The PDK used here is ASAP7 with modified .lib files: the timing, capacitance and power values were changed, while the .lef, .gds and wire RC files are unchanged. All results below are for the modified .lib, and differ from what the original PDK gives.

===== src/rtl/prog_loader_pkg.sv =====
// Shared definitions for the serial program loader and the CPU instruction RAM.
package prog_loader_pkg;

  localparam int unsigned RamAddrW = 11;
  localparam logic [7:0] SyncDefault = 8'hA5;

  typedef enum logic [2:0] {
    StIdle,
    StAhi,
    StAlo,
    StCnt,
    StData,
    StCsum
  } load_state_e;

endpackage


===== src/rtl/uart_rx_byte.sv =====
// 8N1 UART byte receiver: 2-FF synchronizer, mid-bit sampling, glitch and framing checks.
module uart_rx_byte #(
  parameter int unsigned CLKS_PER_BIT = 139
) (
  input  logic       CLK,
  input  logic       RST_N,
  input  logic       RX,
  output logic [7:0] data,
  output logic       byte_valid,
  output logic       frame_err
);

  localparam int unsigned CntW = $clog2(CLKS_PER_BIT);
  localparam logic [CntW-1:0] BitLast  = CntW'(CLKS_PER_BIT - 1);
  localparam logic [CntW-1:0] HalfLast = CntW'(CLKS_PER_BIT / 2 - 1);

  typedef enum logic [1:0] {RxIdle, RxStart, RxData, RxStop} rx_state_e;

  rx_state_e       state_q;
  logic            rx_meta_q, rx_sync_q, rx_prev_q;
  logic [CntW-1:0] cnt_q;
  logic [2:0]      bit_idx_q;

  always_ff @(posedge CLK or negedge RST_N) begin
    if (!RST_N) begin
      rx_meta_q  <= 1'b1;
      rx_sync_q  <= 1'b1;
      rx_prev_q  <= 1'b1;
      state_q    <= RxIdle;
      cnt_q      <= '0;
      bit_idx_q  <= '0;
      data       <= '0;
      byte_valid <= 1'b0;
      frame_err  <= 1'b0;
    end else begin
      rx_meta_q  <= RX;
      rx_sync_q  <= rx_meta_q;
      rx_prev_q  <= rx_sync_q;
      byte_valid <= 1'b0;
      frame_err  <= 1'b0;
      unique case (state_q)
        RxIdle: begin
          // Start only on a falling edge so a line held low after a framing error is not re-read.
          if (rx_prev_q && !rx_sync_q) begin
            state_q <= RxStart;
            cnt_q   <= '0;
          end
        end
        RxStart: begin
          if (cnt_q == HalfLast) begin
            cnt_q     <= '0;
            bit_idx_q <= '0;
            state_q   <= rx_sync_q ? RxIdle : RxData;
          end else begin
            cnt_q <= cnt_q + 1'b1;
          end
        end
        RxData: begin
          if (cnt_q == BitLast) begin
            cnt_q     <= '0;
            data      <= {rx_sync_q, data[7:1]};
            bit_idx_q <= bit_idx_q + 1'b1;
            if (bit_idx_q == 3'd7) state_q <= RxStop;
          end else begin
            cnt_q <= cnt_q + 1'b1;
          end
        end
        RxStop: begin
          if (cnt_q == BitLast) begin
            cnt_q   <= '0;
            state_q <= RxIdle;
            if (rx_sync_q) byte_valid <= 1'b1;
            else           frame_err  <= 1'b1;
          end else begin
            cnt_q <= cnt_q + 1'b1;
          end
        end
        default: state_q <= RxIdle;
      endcase
    end
  end

endmodule


===== src/rtl/prog_loader.sv =====
// Serial program loader: parses framed UART images and writes 32-bit words into instruction RAM.
module prog_loader
  import prog_loader_pkg::*;
#(
  parameter int unsigned CLKS_PER_BIT = 139,
  parameter int unsigned TIMEOUT      = 160000,
  parameter logic [7:0]  SYNC         = SyncDefault
) (
  input  logic                CLK,
  input  logic                RST_N,
  input  logic                RX,
  output logic [RamAddrW-1:0] WADDR,
  output logic [31:0]         WDATA,
  output logic                WEN,
  output logic                CPU_HOLD,
  output logic                DONE,
  output logic                ERR
);

  localparam int unsigned TmoW = $clog2(TIMEOUT + 1);
  localparam logic [TmoW-1:0] TmoLast = TmoW'(TIMEOUT - 1);

  logic [7:0] rx_data;
  logic       byte_valid;
  logic       frame_err;

  uart_rx_byte #(
    .CLKS_PER_BIT(CLKS_PER_BIT)
  ) u_rx (
    .CLK       (CLK),
    .RST_N     (RST_N),
    .RX        (RX),
    .data      (rx_data),
    .byte_valid(byte_valid),
    .frame_err (frame_err)
  );

  load_state_e     state_q;
  logic [2:0]      addr_hi_q;
  logic [23:0]     word_q;
  logic [1:0]      byte_idx_q;
  logic [8:0]      words_q;
  logic [7:0]      csum_q;
  logic [TmoW-1:0] tmo_q;

  always_ff @(posedge CLK or negedge RST_N) begin
    if (!RST_N) begin
      state_q    <= StIdle;
      addr_hi_q  <= '0;
      word_q     <= '0;
      byte_idx_q <= '0;
      words_q    <= '0;
      csum_q     <= '0;
      tmo_q      <= '0;
      WADDR      <= '0;
      WDATA      <= '0;
      WEN        <= 1'b0;
      CPU_HOLD   <= 1'b0;
      DONE       <= 1'b0;
      ERR        <= 1'b0;
    end else begin
      WEN  <= 1'b0;
      DONE <= 1'b0;
      if (WEN) WADDR <= WADDR + 1'b1;

      // Counter holds cycles elapsed since the last byte, so it reaches TIMEOUT on the abort cycle.
      if (byte_valid)            tmo_q <= TmoW'(1);
      else if (state_q == StIdle) tmo_q <= '0;
      else                       tmo_q <= tmo_q + 1'b1;

      if (byte_valid) begin
        unique case (state_q)
          StIdle: begin
            if (rx_data == SYNC) begin
              state_q    <= StAhi;
              CPU_HOLD   <= 1'b1;
              ERR        <= 1'b0;
              csum_q     <= '0;
              byte_idx_q <= '0;
            end
          end
          StAhi: begin
            addr_hi_q <= rx_data[2:0];
            csum_q    <= csum_q ^ rx_data;
            state_q   <= StAlo;
          end
          StAlo: begin
            WADDR   <= {addr_hi_q, rx_data};
            csum_q  <= csum_q ^ rx_data;
            state_q <= StCnt;
          end
          StCnt: begin
            words_q <= (rx_data == 8'd0) ? 9'd256 : {1'b0, rx_data};
            csum_q  <= csum_q ^ rx_data;
            state_q <= StData;
          end
          StData: begin
            csum_q     <= csum_q ^ rx_data;
            word_q     <= {word_q[15:0], rx_data};
            byte_idx_q <= byte_idx_q + 1'b1;
            if (byte_idx_q == 2'd3) begin
              WDATA   <= {word_q, rx_data};
              WEN     <= 1'b1;
              words_q <= words_q - 1'b1;
              if (words_q == 9'd1) state_q <= StCsum;
            end
          end
          StCsum: begin
            state_q <= StIdle;
            if (rx_data == csum_q) begin
              DONE     <= 1'b1;
              CPU_HOLD <= 1'b0;
            end else begin
              ERR <= 1'b1;
            end
          end
          default: state_q <= StIdle;
        endcase
      end else if (state_q != StIdle && (frame_err || tmo_q == TmoLast)) begin
        ERR     <= 1'b1;
        state_q <= StIdle;
      end
    end
  end

endmodule


===== config.mk =====
export PLATFORM = asap7
export DESIGN_NAME = prog_loader
export DESIGN_NICKNAME = d
export VERILOG_FILES = /design/src/rtl/prog_loader_pkg.sv /design/src/rtl/uart_rx_byte.sv /design/src/rtl/prog_loader.sv
export SDC_FILE = /design/constraint.sdc
export NUM_CORES = 1
export LEC_CHECK = 0
export BUFFER_PORTS_ARGS = -buffer_cell BUFx2_ASAP7_75t_R
export CAP_MARGIN = 20
export CELL_PAD_IN_SITES_DETAIL_PLACEMENT = 0
export CELL_PAD_IN_SITES_GLOBAL_PLACEMENT = 1
export CORE_UTILIZATION = 45
export CORNER = TC
export CTS_CLUSTER_DIAMETER = 50
export DETAILED_ROUTE_END_ITERATION = 8
export GPL_TIMING_DRIVEN = 0
export PLACE_DENSITY = 0.84
export SYNTH_ARGS = -nofsm -noshare
export SYNTH_HDL_FRONTEND = slang
export SYNTH_SLANG_ARGS = --single-unit
export TC_NLDM_LIB_FILES = /design/modified/asap7sc7p5t_AO_RVT_TT_nldm_211120.lib /design/modified/asap7sc7p5t_INVBUF_RVT_TT_nldm_220122.lib /design/modified/asap7sc7p5t_OA_RVT_TT_nldm_211120.lib /design/modified/asap7sc7p5t_SIMPLE_RVT_TT_nldm_211120.lib /design/modified/asap7sc7p5t_SEQ_RVT_TT_nldm_220123.lib

===== constraint.sdc =====
# times in ps, capacitances in fF
create_clock -name CLK -period 695 [get_ports CLK]
set_input_delay 139 -clock CLK [delete_from_list [all_inputs] [get_ports CLK]]
set_output_delay 139 -clock CLK [all_outputs]
set_load 2 [all_outputs]

===== asap7_excerpts/config.mk =====
# Some lines of asap7/config.mk
# A value set with ?= is a default, which the design's own settings replace.
export DONT_USE_CELLS          = *x1p*_ASAP7* *xp*_ASAP7*
export DONT_USE_CELLS          += SDF* ICG*
export PLACE_DENSITY ?= 0.60
export MIN_ROUTING_LAYER       ?= M2
export MIN_CLK_ROUTING_LAYER   ?= M4
export MAX_ROUTING_LAYER       ?= M7

===== asap7_excerpts/tech.lef =====
# Some lines of asap7/lef/asap7_tech_1x_201209.lef
LAYER M2
  TYPE ROUTING ;
  DIRECTION HORIZONTAL ;
  WIDTH 0.018 ;
  PITCH 0.045 0.036 ;
END M2
LAYER M3
  TYPE ROUTING ;
  DIRECTION VERTICAL ;
  PITCH 0.036 ;
  WIDTH 0.018 ;
END M3
LAYER M4
  TYPE ROUTING ;
  DIRECTION HORIZONTAL ;
  PITCH 0.048 ;
  WIDTH 0.024 ;
END M4
LAYER M5
  TYPE ROUTING ;
  DIRECTION VERTICAL ;
  PITCH 0.048 ;
  WIDTH 0.024 ;
END M5
LAYER M6
  TYPE ROUTING ;
  DIRECTION HORIZONTAL ;
  PITCH 0.064 ;
  WIDTH 0.032 ;
END M6
LAYER M7
  TYPE ROUTING ;
  DIRECTION VERTICAL ;
  PITCH 0.064 ;
  WIDTH 0.032 ;
  TYPE ROUTING ;
  DIRECTION VERTICAL ;
END M7
# Some lines of asap7/lef/asap7sc7p5t_28_R_1x_220121a.lef
SITE asap7sc7p5t
  CLASS CORE ;
  SIZE 0.054 BY 0.270 ;
END asap7sc7p5t

===== asap7_excerpts/setRC.tcl =====
# Some lines of asap7/setRC.tcl
# kohm/um and fF/um, for estimates until the routed wires are extracted.
set_layer_rc -layer M2 -resistance 4.62311E-02 -capacitance 1.84542E-01
set_layer_rc -layer M3 -resistance 3.63251E-02 -capacitance 1.53955E-01
set_layer_rc -layer M4 -resistance 2.03083E-02 -capacitance 1.89434E-01
set_layer_rc -layer M5 -resistance 1.93005E-02 -capacitance 1.71593E-01
set_layer_rc -layer M6 -resistance 1.18619E-02 -capacitance 1.76146E-01
set_layer_rc -layer M7 -resistance 1.25311E-02 -capacitance 1.47030E-01
set_wire_rc -signal -resistance 3.23151E-02 -capacitance 1.73323E-01
set_wire_rc -clock -resistance 5.13971E-02 -capacitance 1.44549E-01

===== asap7_excerpts/modified/cells.lib =====
/* Modified .lib (not the original ASAP7 values) */
/* Excerpt of the modified library that the flow read. It holds, for a selection of cell families,
   the type with the most instances after synthesis of the first run. It also covers part of the
   worst setup path after synthesis of the first run. Delay tables are given for some arcs of that
   path, cut to the rows and columns near its slews and loads. Of an arc's conditions, only those
   that set its delay on the path are kept. Further tables are examples, with their first few index
   points only. All files have the units and conditions of the first. Other cells, attributes and
   tables are omitted. */
/* /design/modified/asap7sc7p5t_AO_RVT_TT_nldm_211120.lib (modified) */
library (asap7sc7p5t_AO_RVT_TT_nldm_211120) {
  delay_model : table_lookup;
  capacitive_load_unit (1,ff);
  leakage_power_unit : "1pW";
  time_unit : "1ps";
  voltage_unit : "1V";
  nom_voltage : 0.7;
  lu_table_template (delay_template_7x7_x1) {
    variable_1 : input_net_transition;
    variable_2 : total_output_net_capacitance;
  }
  cell (AOI21x1_ASAP7_75t_R) {
    area : 0.11664;
    leakage_power () {
      value : 309.78;
    }
    pin (Y) {
      direction : output;
      function : "(!A1 * !B) + (!A2 * !B)";
      max_capacitance : 23.04;
      timing () {
        related_pin : "A1";
        timing_sense : negative_unate;
        timing_type : combinational;
        cell_rise (delay_template_7x7_x1) {
          index_1 ("5, 10, 20");
          index_2 ("0.36, 0.72, 1.44");
          values ( \
            "7.64831, 9.07864, 11.827", \
            "8.81575, 10.2325, 12.9973", \
            "10.5576, 12.2632, 15.3356" \
          );
        }
      }
    }
    pin (A1) {
      direction : input;
      capacitance : 1.05689;
    }
    pin (A2) {
      direction : input;
      capacitance : 0.915125;
    }
    pin (B) {
      direction : input;
      capacitance : 1.07765;
    }
  }
}
/* /design/modified/asap7sc7p5t_INVBUF_RVT_TT_nldm_220122.lib (modified) */
library (asap7sc7p5t_INVBUF_RVT_TT_nldm_211120) {
  lu_table_template (delay_template_7x7_x1) {
    variable_1 : input_net_transition;
    variable_2 : total_output_net_capacitance;
  }
  cell (BUFx2_ASAP7_75t_R) {
    area : 0.0729;
    leakage_power () {
      value : 189.632;
    }
    pin (Y) {
      direction : output;
      function : "A";
      max_capacitance : 92.16;
    }
    pin (A) {
      direction : input;
      capacitance : 0.373995;
    }
  }
  cell (BUFx3_ASAP7_75t_R) {
    area : 0.08748;
    pin (Y) {
      direction : output;
      function : "A";
      max_capacitance : 92.16;
      timing () {
        related_pin : "A";
        timing_sense : positive_unate;
        timing_type : combinational;
        cell_fall (delay_template_7x7_x1) {
          index_1 ("10, 20");
          index_2 ("2.88, 5.76, 11.52");
          values ( \
            "30.0269, 35.5125, 45.2545", \
            "35.3851, 40.8403, 50.3351" \
          );
        }
      }
    }
    pin (A) {
      direction : input;
      capacitance : 0.440713;
    }
  }
  cell (INVx1_ASAP7_75t_R) {
    area : 0.04374;
    leakage_power () {
      value : 119.712;
    }
    pin (Y) {
      direction : output;
      function : "!A";
      max_capacitance : 46.08;
      timing () {
        related_pin : "A";
        timing_sense : negative_unate;
        timing_type : combinational;
        cell_rise (delay_template_7x7_x1) {
          index_1 ("5, 10, 20");
          index_2 ("0.72, 1.44, 2.88");
          values ( \
            "7.87415, 11.219, 17.7561", \
            "9.91727, 13.2421, 19.7367", \
            "13.2162, 17.4062, 24.1276" \
          );
        }
      }
    }
    pin (A) {
      direction : input;
      capacitance : 0.495942;
    }
  }
}
/* /design/modified/asap7sc7p5t_OA_RVT_TT_nldm_211120.lib (modified) */
library (asap7sc7p5t_OA_RVT_TT_nldm_211120) {
  lu_table_template (delay_template_7x7_x1) {
    variable_1 : input_net_transition;
    variable_2 : total_output_net_capacitance;
  }
  power_lut_template (power_template_7x7_x1) {
    variable_1 : input_transition_time;
    variable_2 : total_output_net_capacitance;
  }
  cell (OA21x2_ASAP7_75t_R) {
    area : 0.10206;
    leakage_power () {
      value : 318.301;
    }
    pin (Y) {
      direction : output;
      function : "(A1 * B) + (A2 * B)";
      max_capacitance : 92.16;
      timing () {
        related_pin : "A1";
        timing_sense : positive_unate;
        timing_type : combinational;
        cell_rise (delay_template_7x7_x1) {
          index_1 ("5, 10, 20");
          index_2 ("1.44, 2.88, 5.76");
          values ( \
            "24.1901, 28.4196, 35.7605", \
            "25.9343, 30.1609, 37.4928", \
            "29.7307, 33.8931, 41.2379" \
          );
        }
      }
      internal_power () {
        related_pin : "B";
        when : "(!A1 * A2)";
        rise_power (power_template_7x7_x1) {
          index_1 ("5, 10");
          index_2 ("1.44, 2.88");
          values ( \
            "0.154469, 0.161933", \
            "0.151176, 0.158415" \
          );
        }
      }
    }
    pin (A1) {
      direction : input;
      capacitance : 0.482575;
    }
    pin (A2) {
      direction : input;
      capacitance : 0.508855;
    }
    pin (B) {
      direction : input;
      capacitance : 0.498209;
    }
  }
}
/* /design/modified/asap7sc7p5t_SIMPLE_RVT_TT_nldm_211120.lib (modified) */
library (asap7sc7p5t_SIMPLE_RVT_TT_nldm_211120) {
  lu_table_template (delay_template_7x7_x1) {
    variable_1 : input_net_transition;
    variable_2 : total_output_net_capacitance;
  }
  power_lut_template (power_template_7x7_x1) {
    variable_1 : input_transition_time;
    variable_2 : total_output_net_capacitance;
  }
  cell (AND2x2_ASAP7_75t_R) {
    area : 0.08748;
    pin (Y) {
      direction : output;
      function : "(A * B)";
      max_capacitance : 92.16;
      timing () {
        related_pin : "B";
        timing_sense : positive_unate;
        timing_type : combinational;
        cell_rise (delay_template_7x7_x1) {
          index_1 ("5, 10, 20");
          index_2 ("1.44, 2.88");
          values ( \
            "30.6321, 36.3395", \
            "33.2464, 38.9429", \
            "38.0624, 43.7169" \
          );
        }
      }
    }
    pin (A) {
      direction : input;
      capacitance : 0.425327;
    }
    pin (B) {
      direction : input;
      capacitance : 0.463163;
    }
  }
  cell (AND3x1_ASAP7_75t_R) {
    area : 0.08748;
    leakage_power () {
      value : 146.102;
    }
    pin (Y) {
      direction : output;
      function : "(A * B * C)";
      max_capacitance : 46.08;
    }
    pin (A) {
      direction : input;
      capacitance : 0.518984;
    }
    pin (B) {
      direction : input;
      capacitance : 0.486653;
    }
    pin (C) {
      direction : input;
      capacitance : 0.486015;
    }
  }
  cell (NAND2x1_ASAP7_75t_R) {
    area : 0.08748;
    leakage_power () {
      value : 151.451;
    }
    pin (Y) {
      direction : output;
      function : "(!A) + (!B)";
      max_capacitance : 46.08;
      timing () {
        related_pin : "A";
        timing_sense : negative_unate;
        timing_type : combinational;
        cell_rise (delay_template_7x7_x1) {
          index_1 ("5, 10");
          index_2 ("0.72, 1.44");
          values ( \
            "16.6034, 21.3461", \
            "19.348, 24.2464" \
          );
        }
      }
      internal_power () {
        related_pin : "B";
        rise_power (power_template_7x7_x1) {
          index_1 ("5, 10, 20");
          index_2 ("0.72, 1.44");
          values ( \
            "0.153177, 0.15927", \
            "0.147151, 0.151925", \
            "0.14119, 0.144822" \
          );
        }
      }
    }
    pin (A) {
      direction : input;
      capacitance : 0.742637;
    }
    pin (B) {
      direction : input;
      capacitance : 0.742748;
    }
  }
  cell (NOR2x1_ASAP7_75t_R) {
    area : 0.08748;
    leakage_power () {
      value : 133.762;
    }
    pin (Y) {
      direction : output;
      function : "(!A * !B)";
      max_capacitance : 46.08;
      timing () {
        related_pin : "A";
        timing_sense : negative_unate;
        timing_type : combinational;
        cell_rise (delay_template_7x7_x1) {
          index_1 ("5, 10");
          index_2 ("0.72, 1.44, 2.88");
          values ( \
            "14.2441, 18.55, 27.0328", \
            "16.5517, 20.8917, 29.4186" \
          );
        }
      }
    }
    pin (A) {
      direction : input;
      capacitance : 0.991346;
    }
    pin (B) {
      direction : input;
      capacitance : 1.00701;
    }
  }
  cell (OR3x1_ASAP7_75t_R) {
    area : 0.08748;
    leakage_power () {
      value : 250.918;
    }
    pin (Y) {
      direction : output;
      function : "(A) + (B) + (C)";
      max_capacitance : 46.08;
    }
    pin (A) {
      direction : input;
      capacitance : 0.443632;
    }
    pin (B) {
      direction : input;
      capacitance : 0.414797;
    }
    pin (C) {
      direction : input;
      capacitance : 0.415011;
    }
  }
  cell (OR4x1_ASAP7_75t_R) {
    area : 0.10206;
    pin (Y) {
      direction : output;
      function : "(A) + (B) + (C) + (D)";
      max_capacitance : 46.08;
      timing () {
        related_pin : "B";
        timing_sense : positive_unate;
        timing_type : combinational;
        cell_fall (delay_template_7x7_x1) {
          index_1 ("10, 20, 40");
          index_2 ("0.72, 1.44, 2.88");
          values ( \
            "31.4661, 35.0963, 40.9659", \
            "33.4073, 37.0277, 42.8968", \
            "37.5374, 41.1457, 47.0507" \
          );
        }
      }
    }
    pin (A) {
      direction : input;
      capacitance : 0.447131;
    }
    pin (B) {
      direction : input;
      capacitance : 0.413891;
    }
    pin (C) {
      direction : input;
      capacitance : 0.410833;
    }
    pin (D) {
      direction : input;
      capacitance : 0.425424;
    }
  }
  cell (OR5x1_ASAP7_75t_R) {
    area : 0.11664;
    pin (Y) {
      direction : output;
      function : "(A) + (B) + (C) + (D) + (E)";
      max_capacitance : 46.08;
      timing () {
        related_pin : "E";
        timing_sense : positive_unate;
        timing_type : combinational;
        cell_fall (delay_template_7x7_x1) {
          index_1 ("20, 40");
          index_2 ("0.72, 1.44");
          values ( \
            "43.0892, 47.1174", \
            "45.9644, 50.0048" \
          );
        }
      }
    }
    pin (A) {
      direction : input;
      capacitance : 0.387496;
    }
    pin (B) {
      direction : input;
      capacitance : 0.35225;
    }
    pin (C) {
      direction : input;
      capacitance : 0.351004;
    }
    pin (D) {
      direction : input;
      capacitance : 0.351477;
    }
    pin (E) {
      direction : input;
      capacitance : 0.379458;
    }
  }
  cell (TIEHIx1_ASAP7_75t_R) {
    area : 0.04374;
    leakage_power () {
      value : 2.2973;
    }
    pin (H) {
      direction : output;
      function : "1";
    }
  }
  cell (XNOR2x2_ASAP7_75t_R) {
    area : 0.16038;
    leakage_power () {
      value : 439.959;
    }
    pin (Y) {
      direction : output;
      function : "(A * B) + (!A * !B)";
      max_capacitance : 92.16;
      timing () {
        related_pin : "B";
        timing_sense : negative_unate;
        timing_type : combinational;
        when : "!A";
        cell_rise (delay_template_7x7_x1) {
          index_1 ("10, 20");
          index_2 ("1.44, 2.88");
          values ( \
            "32.1164, 35.6592", \
            "35.34, 38.9096" \
          );
        }
      }
    }
    pin (A) {
      direction : input;
      capacitance : 0.84621;
    }
    pin (B) {
      direction : input;
      capacitance : 0.818103;
    }
  }
}
/* /design/modified/asap7sc7p5t_SEQ_RVT_TT_nldm_220123.lib (modified) */
library (asap7sc7p5t_SEQ_RVT_TT_nldm_220123) {
  lu_table_template (delay_template_7x7) {
    variable_1 : input_net_transition;
    variable_2 : total_output_net_capacitance;
  }
  power_lut_template (passive_power_template_7x1) {
    variable_1 : input_transition_time;
  }
  cell (DFFASRHQNx1_ASAP7_75t_R) {
    area : 0.37908;
    leakage_power () {
      value : 516.513;
    }
    pin (QN) {
      direction : output;
      function : "IQN";
      max_capacitance : 46.08;
      timing () {
        related_pin : "CLK";
        timing_sense : non_unate;
        timing_type : rising_edge;
        cell_fall (delay_template_7x7) {
          index_1 ("5, 10");
          index_2 ("2.88, 5.76");
          values ( \
            "65.1996, 78.2259", \
            "66.877, 79.9033" \
          );
        }
      }
    }
    pin (CLK) {
      direction : input;
      capacitance : 0.351803;
      internal_power () {
        when : "(!D * !RESETN * !SETN * !QN)";
        rise_power (passive_power_template_7x1) {
          index_1 ("5, 10");
          values ( \
            "0.18691, 0.184876" \
          );
        }
      }
    }
    pin (D) {
      direction : input;
      capacitance : 0.426876;
    }
    pin (RESETN) {
      direction : input;
      capacitance : 0.56224;
    }
    pin (SETN) {
      direction : input;
      capacitance : 0.820382;
    }
    ff (IQN,IQNN) {
      clear : "!SETN";
      clocked_on : "CLK";
      next_state : "!D";
      preset : "!RESETN";
    }
  }
}

# results with the modified .lib
# Use of the excerpt's cells after synthesis of the first run
[synth_cell_usage] cell="DFFASRHQNx1" count=140 total_area_um2=53.071
[synth_cell_usage] cell="INVx1" count=80 total_area_um2=3.499
[synth_cell_usage] cell="NAND2x1" count=79 total_area_um2=6.911
[synth_cell_usage] cell="OA21x2" count=61 total_area_um2=6.226
[synth_cell_usage] cell="AND3x1" count=34 total_area_um2=2.974
[synth_cell_usage] cell="BUFx2" count=34 total_area_um2=2.479
[synth_cell_usage] cell="OR3x1" count=30 total_area_um2=2.624
[synth_cell_usage] cell="AND2x2" count=29 total_area_um2=2.537
[synth_cell_usage] cell="AOI21x1" count=28 total_area_um2=3.266
[synth_cell_usage] cell="XNOR2x2" count=15 total_area_um2=2.406
[synth_cell_usage] cell="NOR2x1" count=13 total_area_um2=1.137
[synth_cell_usage] cell="BUFx3" count=9 total_area_um2=0.787
[synth_cell_usage] cell="OR5x1" count=6 total_area_um2=0.700
[synth_cell_usage] cell="OR4x1" count=6 total_area_um2=0.612
[synth_cell_usage] cell="TIEHIx1" count=1 total_area_um2=0.044
[synth_cell_usage] cell="types not in the excerpt (23)" count=127 total_area_um2=15.717
[synth_cell_usage] cell="all cells" count=692 total_area_um2=104.991

# Cell delays on the worst setup path before layout of the first run
# OpenSTA, ideal clock, no wires.
[synth_path_start] kind="register to register" launch_clock_arrival_ps=0.0
[synth_path_arcs] cell="DFFASRHQNx1" pins="CLK -> QN" edge_in_out="rise -> fall" in_slew_ps=0.0 fanout=5 load_fF=2.98 cell_delay_ps=64.0
[synth_path_arcs] cell="OR5x1" pins="E -> Y" edge_in_out="fall -> fall" in_slew_ps=37.6 fanout=1 load_fF=0.44 cell_delay_ps=44.1
[synth_path_arcs] cell="BUFx3" pins="A -> Y" edge_in_out="fall -> fall" in_slew_ps=12.6 fanout=9 load_fF=5.20 cell_delay_ps=35.8
[synth_path_arcs] cell="OR4x1" pins="B -> Y" edge_in_out="fall -> fall" in_slew_ps=23.8 fanout=1 load_fF=0.44 cell_delay_ps=32.8
[synth_path_arcs] cell="BUFx3" pins="A -> Y" edge_in_out="fall -> fall" in_slew_ps=10.8 fanout=8 load_fF=4.68 cell_delay_ps=33.9
[synth_path_arcs] cell="OR5x1" pins="E -> Y" edge_in_out="fall -> fall" in_slew_ps=22.1 fanout=2 load_fF=1.20 cell_delay_ps=46.1
[synth_path_arcs] cell="XNOR2x2" pins="B -> Y" edge_in_out="fall -> rise" in_slew_ps=17.7 fanout=1 load_fF=0.46 cell_delay_ps=32.2
[synth_path_arcs] cell="AND2x2" pins="B -> Y" edge_in_out="rise -> rise" in_slew_ps=9.2 fanout=1 load_fF=0.43 cell_delay_ps=28.8
[synth_capture] arrival_time_ps=317.6 t_required_ps=673.6 path_slack_ps=355.9

# results with the modified .lib
==> flow_results.xml, run 1 <==
<?xml version="1.0" encoding="UTF-8"?>
<metrics>
  <group name="clocking">
    <metric name="clkLatencyLatePin" unit="ps">114</metric>
    <metric name="cts_inserted_buffers" unit="">17</metric>
    <metric name="post-cts-setup-buffers" unit="">0</metric>
    <metric name="clk_transition_reported_paths" unit="ps">22</metric>
    <metric name="cts.hold.buffers_added" unit="">0</metric>
    <metric name="clk_root_buffer_cell" unit="">BUFx4</metric>
    <metric name="h-tree-depth" unit="">4</metric>
    <metric name="cts.sink_count" unit="">140</metric>
    <metric name="cts_tree" unit="">built</metric>
    <metric name="cts-root-to-sink-buffers" unit="">2</metric>
    <metric name="post_cts_resize_count" unit="">0</metric>
  </group>
  <group name="sta">
    <metric name="maxSlewViolCount" unit="">0</metric>
    <metric name="portion_of_the_clock_cycle_consumed_by_the_worst_path_in_the_final_layout" unit="">0.5496</metric>
    <metric name="number_of_setup_violations_in_the_final_report" unit="">0</metric>
    <metric name="max-slew-margin-rel" unit="">0.6973</metric>
    <metric name="max_clock_freq" unit="GHz">2.618</metric>
    <metric name="worst-slew-pin-transition" unit="ps">96.87</metric>
    <metric name="period_needed" unit="ps">381.9</metric>
    <metric name="rsz0062_at_grt" unit="">false</metric>
    <metric name="fin_clk_skew" unit="ps">6.918</metric>
    <metric name="finalHoldViolations" unit="">0</metric>
    <metric name="fin_setup_tns" unit="ps">0</metric>
  </group>
  <group name="critical_path">
    <metric name="startpoint" unit="">WADDR[4]$_DFF_PN0_</metric>
    <metric name="timing.critical_path.arrival" unit="ps">243</metric>
    <metric name="r2r-start" unit="">state_q[2]$_DFFE_PN0P_</metric>
    <metric name="crit_path_max_fanout" unit="">5</metric>
    <metric name="worst_setup_path_start_kind" unit="">flop</metric>
    <metric name="crit_required" unit="ps">556</metric>
    <metric name="setup.worst_path.class" unit="">flop to output pin</metric>
    <metric name="worstSetupEndpointType" unit="">output pin</metric>
  </group>
  <group name="logic_synthesis">
    <metric name="synthFlopType" unit="">DFFASRHQNx1</metric>
    <metric name="yosysSeqAreaShare" unit="">0.5055</metric>
    <metric name="synth_seq_cells" unit="">140</metric>
    <metric name="number_of_warnings_reported_in_the_yosys_synthesis_log" unit="">1</metric>
    <metric name="share_of_flip_flops_with_an_asynchronous_set_or_reset" unit="">1.000</metric>
    <metric name="postSynthCellCount" unit="">692</metric>
    <metric name="synth.avg_cell_area" unit="sq um">0.1517</metric>
    <metric name="synthDistinctLibCells" unit="">38</metric>
    <metric name="synthesis.area" unit="sq um">105.0</metric>
  </group>
  <group name="min_path">
    <metric name="hp-class" unit="">input pin to flop</metric>
    <metric name="worst_hold_startpoint" unit="">RX</metric>
  </group>
  <group name="layout">
    <metric name="layoutNonFillerInstCount" unit="">1025</metric>
    <metric name="final-seq-area" unit="sq um">53.07</metric>
    <metric name="multi_input_comb_area" unit="sq um">43.62</metric>
    <metric name="final_cell_mix" unit="">DFFASRHQNx1, TIEHIx1, BUFx2</metric>
    <metric name="post-route-util" unit="">0.5376</metric>
    <metric name="areaGrowthSynthToFinish" unit="%">17.89</metric>
    <metric name="fraction_of_layout_cells_with_a_size_suffix_above_1" unit="">0.3012</metric>
    <metric name="final_nets" unit="">904</metric>
    <metric name="fillCellCount" unit="">1223</metric>
    <metric name="insertedDiodeCount" unit="">0</metric>
    <metric name="finish.instance_area" unit="sq um">123.8</metric>
  </group>
  <group name="detailed_routing">
    <metric name="wl_m2" unit="um">737</metric>
    <metric name="ant_nets" unit="">0</metric>
    <metric name="drt-total-wl" unit="um">1824</metric>
    <metric name="total_m3_wirelength_after_detailed_routing" unit="um">930</metric>
    <metric name="wl_m4" unit="um">116</metric>
    <metric name="drcViolationCount" unit="">0</metric>
    <metric name="drt-wirelength-per-cell" unit="um">1.780</metric>
    <metric name="viasPerCell" unit="">6.539</metric>
    <metric name="vias" unit="">6702</metric>
    <metric name="drt-pass1-iter-count" unit="">4</metric>
    <metric name="first_iter_violations" unit="">188</metric>
  </group>
  <group name="power">
    <metric name="comb_power_share" unit="">0.106</metric>
    <metric name="static-leakage-power" unit="nW">184.3</metric>
    <metric name="power.density_cell_area" unit="nW/um^2">2385</metric>
    <metric name="clock_share_of_power" unit="">0.542</metric>
    <metric name="power.switching_fraction" unit="">0.3747</metric>
    <metric name="total_switching_power" unit="mW">0.1106</metric>
    <metric name="internal-power" unit="mW">0.1844</metric>
    <metric name="power.share.sequential" unit="">0.352</metric>
    <metric name="ir_worst_vdd" unit="V">0.001122</metric>
  </group>
  <group name="floorplan">
    <metric name="floorplan.io_pins" unit="">50</metric>
    <metric name="initial_utilization" unit="">0.4560</metric>
    <metric name="coreArea" unit="sq um">230.2</metric>
    <metric name="die_height" unit="um">17.27</metric>
    <metric name="fp-row-count" unit="">56</metric>
    <metric name="die_area" unit="sq um">298.4</metric>
    <metric name="die_width" unit="um">17.27</metric>
  </group>
  <group name="placed_design">
    <metric name="detailed_place_hpwl" unit="um">1301</metric>
    <metric name="placed_cells_incl_taps" unit="">994</metric>
    <metric name="gp_congestion" unit="">0.5364</metric>
    <metric name="postPlaceCellArea" unit="sq um">118.6</metric>
    <metric name="port_buffers" unit="">49</metric>
  </group>
  <group name="global_route">
    <metric name="global_route_wire_length_before_repair" unit="um">3040</metric>
    <metric name="globalRouteTotalUtil" unit="">0.07743</metric>
    <metric name="first_global_vias" unit="">6246</metric>
    <metric name="grt_use_m4" unit="">0.01940</metric>
    <metric name="gr-max-usage-layer" unit="">M2</metric>
    <metric name="m2_usage" unit="">0.1890</metric>
    <metric name="grt_max_degree" unit="">65</metric>
    <metric name="use_m3" unit="">0.1530</metric>
    <metric name="globalRoute.totalOverflow" unit="">0</metric>
  </group>
  <group name="outcome">
    <metric name="run_status" unit="">finished, final reports clean</metric>
  </group>
  <group name="job">
    <metric name="cap_viol_max_count" unit="">0</metric>
  </group>
</metrics>
-- synthesized netlist by cell type, types with 14 or more instances --
| cell | count | share of area |
|---|---|---|
| OR2x2 | 14 | 0.012 |
| AO21x1 | 28 | 0.023 |
| AND2x2 | 29 | 0.024 |
| OA21x2 | 61 | 0.059 |
| OR3x1 | 30 | 0.025 |
| AND3x1 | 34 | 0.028 |
| BUFx2 | 34 | 0.024 |
| XNOR2x2 | 15 | 0.023 |
| OAI21x1 | 17 | 0.019 |
| AOI21x1 | 28 | 0.031 |
| DFFASRHQNx1 | 140 | 0.51 |
| NAND2x1 | 79 | 0.066 |
| INVx1 | 80 | 0.033 |
-- sequential cells by signal, summed over array words and instances, names as in the netlist --
register and cells:
u_rx.rx_sync_q 1, WDATA 32, u_rx.rx_prev_q 1, CPU_HOLD 1, ERR 1, u_rx.data 8
word_q 24, u_rx.state_q 2, state_q 3, addr_hi_q 3, byte_idx_q 2, tmo_q 18
u_rx.byte_valid 1, WEN 1, u_rx.bit_idx_q 3, u_rx.frame_err 1, WADDR 11, u_rx.rx_meta_q 1
DONE 1, csum_q 8, u_rx.cnt_q 8, words_q 9
-- per-layer routing --
layer / vias up / share of wire
M2: 3826 / 0.40
M4: 49 / 0.064
M1: 2568 / -
M3: 259 / 0.51
M7: - / 0
M5: 0 / 0.021
M6: 0 / 0
-- final cells by class --
| type | count | share of cell area |
|---|---|---|
| tap | 112 | 0.02639 |
| multi-input combinational | 419 | 0.3525 |
| clock inverter | 13 | 0.01366 |
| clock buffer | 18 | 0.02815 |
| tie | 140 | 0.04948 |
| sequential | 140 | 0.4288 |
| buffer | 52 | 0.03840 |
| timing repair buffer | 51 | 0.03440 |
| inverter | 80 | 0.02827 |
-- critical path: stages, from the launching register on --
cell,delay [ps]
DFFASRHQNx1,71
INVx1,22
BUFx2,37
-- cell families (layout without fill, tap and decap cells) --
family,after synthesis,count (layout),share of synthesized area
simple gates,232,232,0.2068
compound gates,166,166,0.1766
flops,140,140,0.5055
buf+inv,132,214,0.07860
xor+xnor,21,21,0.03208
other cells,1,140,0.0004166
-- through the flow --
step           power [mW]  setup WS, ps  hold WS (ps)
2_1_floorplan      0.1304         355.9         45.14
3_3_place_gp       0.1371         124.4         45.52
3_5_place_dp       0.1383         323.1         45.62
4_1_cts            0.2973         308.6         30.36
5_1_grt            0.3088         297.4         24.52
6_report           0.2952         313.1         33.12
-- worst paths after layout --
path,to,slack [ps],depth (start not counted)
max,WADDR[4],313,2
min,u_rx.rx_meta_q$_DFF_PN1_,33,1
max reg2reg,words_q[7]$_DFFE_PN0P_,320,8
min reg2reg,u_rx.rx_sync_q$_DFF_PN1_,45,1
max in group asynchronous,u_rx.rx_prev_q$_DFF_PN1_,529,2
min in group asynchronous,WADDR[9]$_DFF_PN0_,38,1
-- power by group through the flow --
stage / logic [mW] / registers, mW / clock network [mW]
2_1_floorplan: 0.0243 / 0.106 / 0
3_3_place_gp: 0.0299 / 0.107 / 0
3_5_place_dp: 0.0312 / 0.107 / 0
4_1_cts: 0.0312 / 0.104 / 0.162
5_1_grt: 0.0341 / 0.105 / 0.170
6_report: 0.0313 / 0.104 / 0.160
(Power assumes the default switching activity.)
==> inputs of run 2 (changes only) <==
--- a/config.mk
+++ b/config.mk
@@ -5,6 +5,7 @@
 export SDC_FILE = /design/constraint.sdc
 export NUM_CORES = 1
 export LEC_CHECK = 0
+export ABC_AREA = 1
 export BUFFER_PORTS_ARGS = -buffer_cell BUFx2_ASAP7_75t_R
 export CAP_MARGIN = 20
 export CELL_PAD_IN_SITES_DETAIL_PLACEMENT = 0
==> constraint.sdc (replaced) <==
# times in ps, capacitances in fF
create_clock -name CLK -period 364 [get_ports CLK]
set_input_delay 72.8 -clock CLK [delete_from_list [all_inputs] [get_ports CLK]]
set_output_delay 72.8 -clock CLK [all_outputs]
set_load 2 [all_outputs]
# results with the modified .lib
==> run 2 against run 1 <==
Effect of this change: sequential cell count stayed put; via count is 3.1% higher; worst setup slack worse by 300 ps; cell area is 1.7% higher; combinational power grew to 3.1 times the previous value; worst hold slack worse by 18 ps; clock skew is 0.25 ps lower; clock power is 100% higher; synthesized area is 0.40% higher; cell count is 6.0% higher; register-to-register slack worse by 300 ps; first-iteration DRC count is 19% lower; critical path type is now flop to flop; critical endpoint is now csum_q[2]$_DFFE_PN0P_.
==> flow_results.xml, run 2 <==
<?xml version="1.0" encoding="UTF-8"?>
<metrics>
  <group name="outcome">
    <metric name="run_status" unit="">finished, final reports clean</metric>
  </group>
  <group name="detailed_routing">
    <metric name="drt-pass1-iter-count" unit="">4</metric>
    <metric name="ant_nets" unit="">0</metric>
    <metric name="drt-total-wl" unit="um">1834</metric>
    <metric name="viasPerCell" unit="">6.358</metric>
    <metric name="vias" unit="">6911</metric>
    <metric name="first_iter_violations" unit="">152</metric>
    <metric name="drt-wirelength-per-cell" unit="um">1.687</metric>
    <metric name="drcViolationCount" unit="">0</metric>
  </group>
  <group name="sta">
    <metric name="worst-slew-pin-transition" unit="ps">106.5</metric>
    <metric name="fin_clk_skew" unit="ps">6.664</metric>
    <metric name="finalHoldViolations" unit="">0</metric>
    <metric name="portion_of_the_clock_cycle_consumed_by_the_worst_path_in_the_final_layout" unit="">0.9549</metric>
    <metric name="fin_setup_tns" unit="ps">0</metric>
    <metric name="maxSlewViolCount" unit="">0</metric>
    <metric name="rsz0062_at_grt" unit="">false</metric>
    <metric name="max-slew-margin-rel" unit="">0.6673</metric>
    <metric name="number_of_setup_violations_in_the_final_report" unit="">0</metric>
    <metric name="final.hold.worst_slack" unit="ps">15.51</metric>
    <metric name="period_needed" unit="ps">347.6</metric>
    <metric name="max_clock_freq" unit="GHz">2.877</metric>
    <metric name="setup_slack" unit="ps">16.40</metric>
  </group>
  <group name="clocking">
    <metric name="cts.sink_count" unit="">140</metric>
    <metric name="clk_root_buffer_cell" unit="">BUFx4</metric>
    <metric name="clk_transition_reported_paths" unit="ps">23</metric>
    <metric name="cts_tree" unit="">built</metric>
    <metric name="cts_inserted_buffers" unit="">17</metric>
    <metric name="post-cts-setup-buffers" unit="">0</metric>
    <metric name="clkLatencyLatePin" unit="ps">114</metric>
    <metric name="h-tree-depth" unit="">4</metric>
    <metric name="cts-root-to-sink-buffers" unit="">2</metric>
  </group>
  <group name="critical_path">
    <metric name="timing.critical_path.arrival" unit="ps">440</metric>
    <metric name="critical_path.slowest_cell" unit="">DFFASRHQNx1</metric>
    <metric name="crit_required" unit="ps">456</metric>
    <metric name="reg2reg_setup_slack" unit="ps">16</metric>
    <metric name="crit_path_max_fanout" unit="">9</metric>
    <metric name="worst_setup_path_start_kind" unit="">flop</metric>
    <metric name="worst_path_dominant_cell_family" unit="">buffers and inverters</metric>
    <metric name="critPathMostFrequentCell" unit="">AOI21x1</metric>
    <metric name="setup.worst_path.class" unit="">flop to flop</metric>
    <metric name="crit_path_cell_trace" unit="">BUFx2 &gt; INVx1 &gt; OR4x1 &gt; OR2x2 &gt; AOI21x1 &gt; INVx2 &gt; AOI21x1 &gt; INVx4 &gt; OAI21x1</metric>
    <metric name="worstSetupEndpointType" unit="">flop</metric>
    <metric name="critical_path.max_stage_delay" unit="ps">53</metric>
    <metric name="crit_buf_inv" unit="">4</metric>
  </group>
  <group name="min_path">
    <metric name="hp-class" unit="">input pin to flop</metric>
  </group>
  <group name="power">
    <metric name="ir_worst_vdd" unit="V">0.001888</metric>
    <metric name="clock_share_of_power" unit="">0.519</metric>
    <metric name="internal-power" unit="mW">0.3681</metric>
    <metric name="design_power_total" unit="mW">0.6196</metric>
    <metric name="total_switching_power" unit="mW">0.2514</metric>
    <metric name="power.share.sequential" unit="">0.325</metric>
    <metric name="static-leakage-power" unit="nW">190.2</metric>
    <metric name="power.density_cell_area" unit="nW/um^2">4923</metric>
    <metric name="comb_power_share" unit="">0.156</metric>
    <metric name="power.switching_fraction" unit="">0.4056</metric>
  </group>
  <group name="floorplan">
    <metric name="fp-row-count" unit="">56</metric>
    <metric name="die_height" unit="um">17.31</metric>
    <metric name="die_width" unit="um">17.31</metric>
    <metric name="coreArea" unit="sq um">230.2</metric>
    <metric name="initial_utilization" unit="">0.4578</metric>
    <metric name="floorplan.io_pins" unit="">50</metric>
    <metric name="die_area" unit="sq um">299.5</metric>
  </group>
  <group name="layout">
    <metric name="layout_top_registers" unit="">WDATA: 32 flops, word_q: 24 flops, tmo_q: 18 flops</metric>
    <metric name="finish.instance_area" unit="sq um">125.9</metric>
    <metric name="largest_reg_flops" unit="">32</metric>
    <metric name="registers.top_by_ff_count" unit="">WDATA</metric>
    <metric name="areaGrowthSynthToFinish" unit="%">19.41</metric>
    <metric name="fraction_of_layout_cells_with_a_size_suffix_above_1" unit="">0.2123</metric>
    <metric name="layoutNonFillerInstCount" unit="">1087</metric>
    <metric name="final_nets" unit="">965</metric>
    <metric name="post-route-util" unit="">0.5467</metric>
    <metric name="insertedDiodeCount" unit="">0</metric>
    <metric name="final_cell_mix" unit="">DFFASRHQNx1, TIEHIx1, INVx1</metric>
  </group>
  <group name="logic_synthesis">
    <metric name="number_of_warnings_reported_in_the_yosys_synthesis_log" unit="">1</metric>
    <metric name="synthDistinctLibCells" unit="">33</metric>
    <metric name="synth_seq_cells" unit="">140</metric>
    <metric name="synthMostInstantiatedCell" unit="">DFFASRHQNx1</metric>
    <metric name="synth_largest_type_area_fraction" unit="">0.5035</metric>
    <metric name="synth.avg_cell_area" unit="sq um">0.1409</metric>
    <metric name="share_of_flip_flops_with_an_asynchronous_set_or_reset" unit="">1.000</metric>
    <metric name="postSynthCellCount" unit="">748</metric>
    <metric name="yosysSeqAreaShare" unit="">0.5035</metric>
    <metric name="post-synth-top-area-cell" unit="">DFFASRHQNx1</metric>
    <metric name="synthesis.area" unit="sq um">105.4</metric>
    <metric name="synthFlopType" unit="">DFFASRHQNx1</metric>
    <metric name="synthTopCellsByArea" unit="">DFFASRHQNx1, AO21x1, NOR2x1</metric>
    <metric name="synth_commonest_cells" unit="">DFFASRHQNx1, INVx1, AO21x1</metric>
  </group>
  <group name="job">
    <metric name="cap_viol_max_count" unit="">0</metric>
  </group>
  <group name="placed_design">
    <metric name="postPlaceCellArea" unit="sq um">119.0</metric>
    <metric name="gp_congestion" unit="">0.5376</metric>
    <metric name="port_buffers" unit="">49</metric>
    <metric name="detailed_place_hpwl" unit="um">1330</metric>
    <metric name="post-place-ws" unit="ps">18.61</metric>
    <metric name="placed_cells_incl_taps" unit="">1050</metric>
  </group>
  <group name="global_route">
    <metric name="global_route_wire_length_before_repair" unit="um">3043</metric>
    <metric name="first_global_vias" unit="">6451</metric>
    <metric name="globalRoute.totalOverflow" unit="">0</metric>
    <metric name="globalRouteTotalUtil" unit="">0.07681</metric>
    <metric name="grt_max_degree" unit="">64</metric>
  </group>
</metrics>
## run 2: worst paths after layout
check,start,endpoint,cells after the start
worst min-delay path,RX,u_rx.rx_meta_q$_DFF_PN1_,3
worst max register to register,u_rx.data[6]$_DFFE_PN0P_,csum_q[2]$_DFFE_PN0P_,9
max in group asynchronous,RST_N,word_q[20]$_DFFE_PN0P_,4
worst min register to register,u_rx.rx_meta_q$_DFF_PN1_,u_rx.rx_sync_q$_DFF_PN1_,1
worst max-delay path,u_rx.data[6]$_DFFE_PN0P_,csum_q[2]$_DFFE_PN0P_,9
min in group asynchronous,RST_N,u_rx.data[3]$_DFFE_PN0P_,3
## run 2: cells by family (layout without fill, tap and decap cells)
kind of cell	count (synthesis)	count (layout)	synth area share
and+or+nand+nor	234	234	0.1983
buffers and inverters	170	258	0.08783
DFF	140	140	0.5035
other	1	140	0.0004149
AOI/OAI and AO/OA	188	188	0.1871
xor gates and xnor gates	15	15	0.02282
## run 2: what timing repair did
| item | in CTS | in global routing |
|---|---|---|
| endpoints found under the hold margin | 36 | 0 |
| gates resized for setup | 0 | 0 |
| setup endpoints to repair | 0 | 0 |
| hold buffers | 5 | 0 |
## run 2: layer usage
metal	wire length (um)	vias to the layer above	track usage
M1	-	2681	-
M5	42	0	0.02201
M6	0	0	0
M3	962	261	0.1612
M7	0	-	0
M4	111	47	0.01829
M2	717	3922	0.1740
## run 2: final cells by class
cell class | instances | area (sq um)
inverters | 139 | 6.313
tie cells | 140 | 6.124
plain buffers | 31 | 2.945
multi-input cells | 437 | 43.04
clock buffers | 17 | 3.368
repair buffers | 56 | 4.622
clock inverters | 15 | 3.120
fillers | 1235 | 104.4
flip-flops and latches | 140 | 53.07
well taps | 112 | 3.266
## run 2: power by group through the flow
stage	Sequential, mW	Combinational [mW]	Clock (mW)
3_5_place_dp	0.206	0.0968	0
5_1_grt	0.202	0.105	0.343
3_3_place_gp	0.207	0.0941	0
6_report	0.201	0.0967	0.322
4_1_cts	0.201	0.0970	0.328
2_1_floorplan	0.205	0.0797	0
## run 2: worst register-to-register path: stages, from the launching register on
cell and delay [ps]:
DFFASRHQNx1 53, BUFx2 43, INVx1 34, OR4x1 40, OR2x2 22, AOI21x1 16, INVx2 25, AOI21x1 39
INVx4 31, OAI21x1 23
==> inputs of run 3 (changes only) <==
--- a/config.mk
+++ b/config.mk
@@ -10,6 +10,7 @@
 export CAP_MARGIN = 20
 export CELL_PAD_IN_SITES_DETAIL_PLACEMENT = 0
 export CELL_PAD_IN_SITES_GLOBAL_PLACEMENT = 1
+export CORE_MARGIN = 2
 export CORE_UTILIZATION = 45
 export CORNER = TC
 export CTS_CLUSTER_DIAMETER = 50
# results with the modified .lib
==> run 3 against run 2 <==
Effect of this change: largest cell class unchanged; clock skew grew 0.24 ps; core utilization is 0.61 points lower; non-clock buffer count unchanged.
==> flow_results.xml, run 3 (same netlist as run 2, synthesis figures left out) <==
<?xml version="1.0" encoding="UTF-8"?>
<metrics>
  <group name="layout">
    <metric name="final_nets" unit="">965</metric>
    <metric name="final_cell_mix" unit="">DFFASRHQNx1, TIEHIx1, INVx1</metric>
    <metric name="fraction_of_layout_cells_with_a_size_suffix_above_1" unit="">0.2123</metric>
    <metric name="registers.top_by_ff_count" unit="">WDATA</metric>
    <metric name="finish.instance_area" unit="sq um">124.5</metric>
    <metric name="insertedDiodeCount" unit="">0</metric>
    <metric name="layout_top_registers" unit="">WDATA: 32 flops, word_q: 24 flops, tmo_q: 18 flops</metric>
    <metric name="largest_reg_flops" unit="">32</metric>
    <metric name="areaGrowthSynthToFinish" unit="%">18.08</metric>
  </group>
  <group name="critical_path">
    <metric name="worstSetupEndpointType" unit="">flop</metric>
    <metric name="timing.critical_path.arrival" unit="ps">444</metric>
    <metric name="critical_path.max_stage_delay" unit="ps">54</metric>
    <metric name="crit_required" unit="ps">456</metric>
    <metric name="worst_setup_path_start_kind" unit="">flop</metric>
    <metric name="critPathMostFrequentCell" unit="">AOI21x1</metric>
    <metric name="crit_path_max_fanout" unit="">9</metric>
    <metric name="crit_path_cell_trace" unit="">BUFx2 &gt; INVx1 &gt; OR4x1 &gt; OR2x2 &gt; AOI21x1 &gt; INVx2 &gt; AOI21x1 &gt; INVx4 &gt; OAI21x1</metric>
    <metric name="setup.worst_path.class" unit="">flop to flop</metric>
    <metric name="critical_path.slowest_cell" unit="">DFFASRHQNx1</metric>
  </group>
  <group name="power">
    <metric name="comb_power_share" unit="">0.159</metric>
    <metric name="design_power_total" unit="mW">0.6089</metric>
    <metric name="power.switching_fraction" unit="">0.4000</metric>
    <metric name="power.share.sequential" unit="">0.330</metric>
    <metric name="total_switching_power" unit="mW">0.2436</metric>
    <metric name="power.density_cell_area" unit="nW/um^2">4892</metric>
    <metric name="ir_worst_vdd" unit="V">0.002158</metric>
    <metric name="clock_share_of_power" unit="">0.511</metric>
    <metric name="internal-power" unit="mW">0.3652</metric>
    <metric name="static-leakage-power" unit="nW">189.8</metric>
  </group>
  <group name="sta">
    <metric name="portion_of_the_clock_cycle_consumed_by_the_worst_path_in_the_final_layout" unit="">0.9669</metric>
    <metric name="final.hold.worst_slack" unit="ps">16.11</metric>
    <metric name="finalHoldViolations" unit="">0</metric>
    <metric name="fin_setup_tns" unit="ps">0</metric>
    <metric name="max-slew-margin-rel" unit="">0.6339</metric>
    <metric name="period_needed" unit="ps">352.0</metric>
    <metric name="number_of_setup_violations_in_the_final_report" unit="">0</metric>
    <metric name="maxSlewViolCount" unit="">0</metric>
    <metric name="worst-slew-pin-transition" unit="ps">117.2</metric>
    <metric name="max_clock_freq" unit="GHz">2.841</metric>
    <metric name="fin_clk_skew" unit="ps">6.906</metric>
    <metric name="rsz0062_at_grt" unit="">false</metric>
  </group>
  <group name="floorplan">
    <metric name="die_height" unit="um">19.31</metric>
    <metric name="floorplan.io_pins" unit="">50</metric>
    <metric name="die_width" unit="um">19.31</metric>
    <metric name="coreArea" unit="sq um">230.2</metric>
    <metric name="initial_utilization" unit="">0.4578</metric>
    <metric name="die_area" unit="sq um">372.7</metric>
    <metric name="fp-row-count" unit="">56</metric>
  </group>
  <group name="clocking">
    <metric name="cts_tree" unit="">built</metric>
    <metric name="clk_root_buffer_cell" unit="">BUFx4</metric>
    <metric name="post_cts_resize_count" unit="">0</metric>
    <metric name="cts-root-to-sink-buffers" unit="">2</metric>
    <metric name="cts.hold.buffers_added" unit="">4</metric>
    <metric name="clk_transition_reported_paths" unit="ps">22</metric>
    <metric name="cts.sink_count" unit="">140</metric>
    <metric name="h-tree-depth" unit="">4</metric>
    <metric name="post-cts-setup-buffers" unit="">0</metric>
    <metric name="cts_inserted_buffers" unit="">17</metric>
    <metric name="clkLatencyLatePin" unit="ps">115</metric>
  </group>
  <group name="job">
    <metric name="cap_viol_max_count" unit="">0</metric>
  </group>
  <group name="detailed_routing">
    <metric name="total_m3_wirelength_after_detailed_routing" unit="um">978</metric>
    <metric name="drt-pass1-iter-count" unit="">4</metric>
    <metric name="viasPerCell" unit="">6.376</metric>
    <metric name="wl_m4" unit="um">128</metric>
    <metric name="max_layer_used" unit="">M5</metric>
    <metric name="ant_nets" unit="">0</metric>
    <metric name="drt-wirelength-per-cell" unit="um">1.753</metric>
    <metric name="drt-total-wl" unit="um">1906</metric>
    <metric name="first_iter_violations" unit="">151</metric>
    <metric name="vias" unit="">6931</metric>
    <metric name="wl_m2" unit="um">764</metric>
    <metric name="drcViolationCount" unit="">0</metric>
  </group>
  <group name="placed_design">
    <metric name="postPlaceCellArea" unit="sq um">119.0</metric>
    <metric name="gp_congestion" unit="">0.5571</metric>
    <metric name="detailed_place_hpwl" unit="um">1416</metric>
    <metric name="port_buffers" unit="">49</metric>
  </group>
  <group name="global_route">
    <metric name="grt_max_degree" unit="">56</metric>
    <metric name="global_route_wire_length_before_repair" unit="um">3168</metric>
    <metric name="globalRouteTotalUtil" unit="">0.06475</metric>
    <metric name="first_global_vias" unit="">6475</metric>
    <metric name="globalRoute.totalOverflow" unit="">0</metric>
  </group>
  <group name="min_path">
    <metric name="hp-class" unit="">input pin to flop</metric>
  </group>
  <group name="outcome">
    <metric name="run_status" unit="">finished, final reports clean</metric>
  </group>
</metrics>
run 3: cell type report:
type | count | area (sq um)
clock buffer | 17 | 3.368
clock inverter | 15 | 1.720
sequential | 140 | 53.07
multi-input combinational | 437 | 43.04
tap | 112 | 3.266
tie | 140 | 6.124
inverter | 139 | 6.313
fill | 1301 | 105.8
buffer | 31 | 2.945
timing repair buffer | 56 | 4.622
run 3: critical path, delay by kind of cell, from the launching register on:
kind / cells / cell delay, ps
AOI/OAI and AO/OA: 3 / 79
buffers and inverters: 4 / 128
DFF: 1 / 54
and+or+nand+nor: 2 / 63
run 3: metal layers:
layer  track usage  up-vias
M7               0        -
M6               0        0
M5         0.01551        0
M4         0.01530       44
M3          0.1333      281
M2          0.1515     3926
M1               -     2680
run 3: final timing paths:
| path | cells after the start | slack [ps] | start | to |
|---|---|---|---|---|
| min | 3 | 16 | RX | u_rx.rx_meta_q$_DFF_PN1_ |
| max in group asynchronous | 5 | 166 | RST_N | u_rx.rx_meta_q$_DFF_PN1_ |
| max reg2reg | 9 | 12 | u_rx.data[6]$_DFFE_PN0P_ | csum_q[7]$_DFFE_PN0P_ |
| min reg2reg | 1 | 45 | u_rx.rx_meta_q$_DFF_PN1_ | u_rx.rx_sync_q$_DFF_PN1_ |
| max | 9 | 12 | u_rx.data[6]$_DFFE_PN0P_ | csum_q[7]$_DFFE_PN0P_ |
| min in group asynchronous | 3 | 21 | RST_N | csum_q[1]$_DFFE_PN0P_ |
run 3: stage by stage:
step	instances	utilization	setup slack [ps]
after floorplan	887	-	68.65
after global routing	1087	0.5406	0.6674
after global placement	1048	0.5139	-131.5
after detailed placement	1050	0.5169	18.60
final	1087	0.5406	12.03
after CTS	1086	0.5403	16.28
run 3: power groups by stage:
stage	combinational, mW	sequential, mW	clock (mW)
3_5_place_dp	0.0968	0.207	0
4_1_cts	0.0968	0.201	0.317
6_report	0.0967	0.201	0.311
5_1_grt	0.106	0.203	0.332
3_3_place_gp	0.0942	0.207	0
2_1_floorplan	0.0797	0.205	0
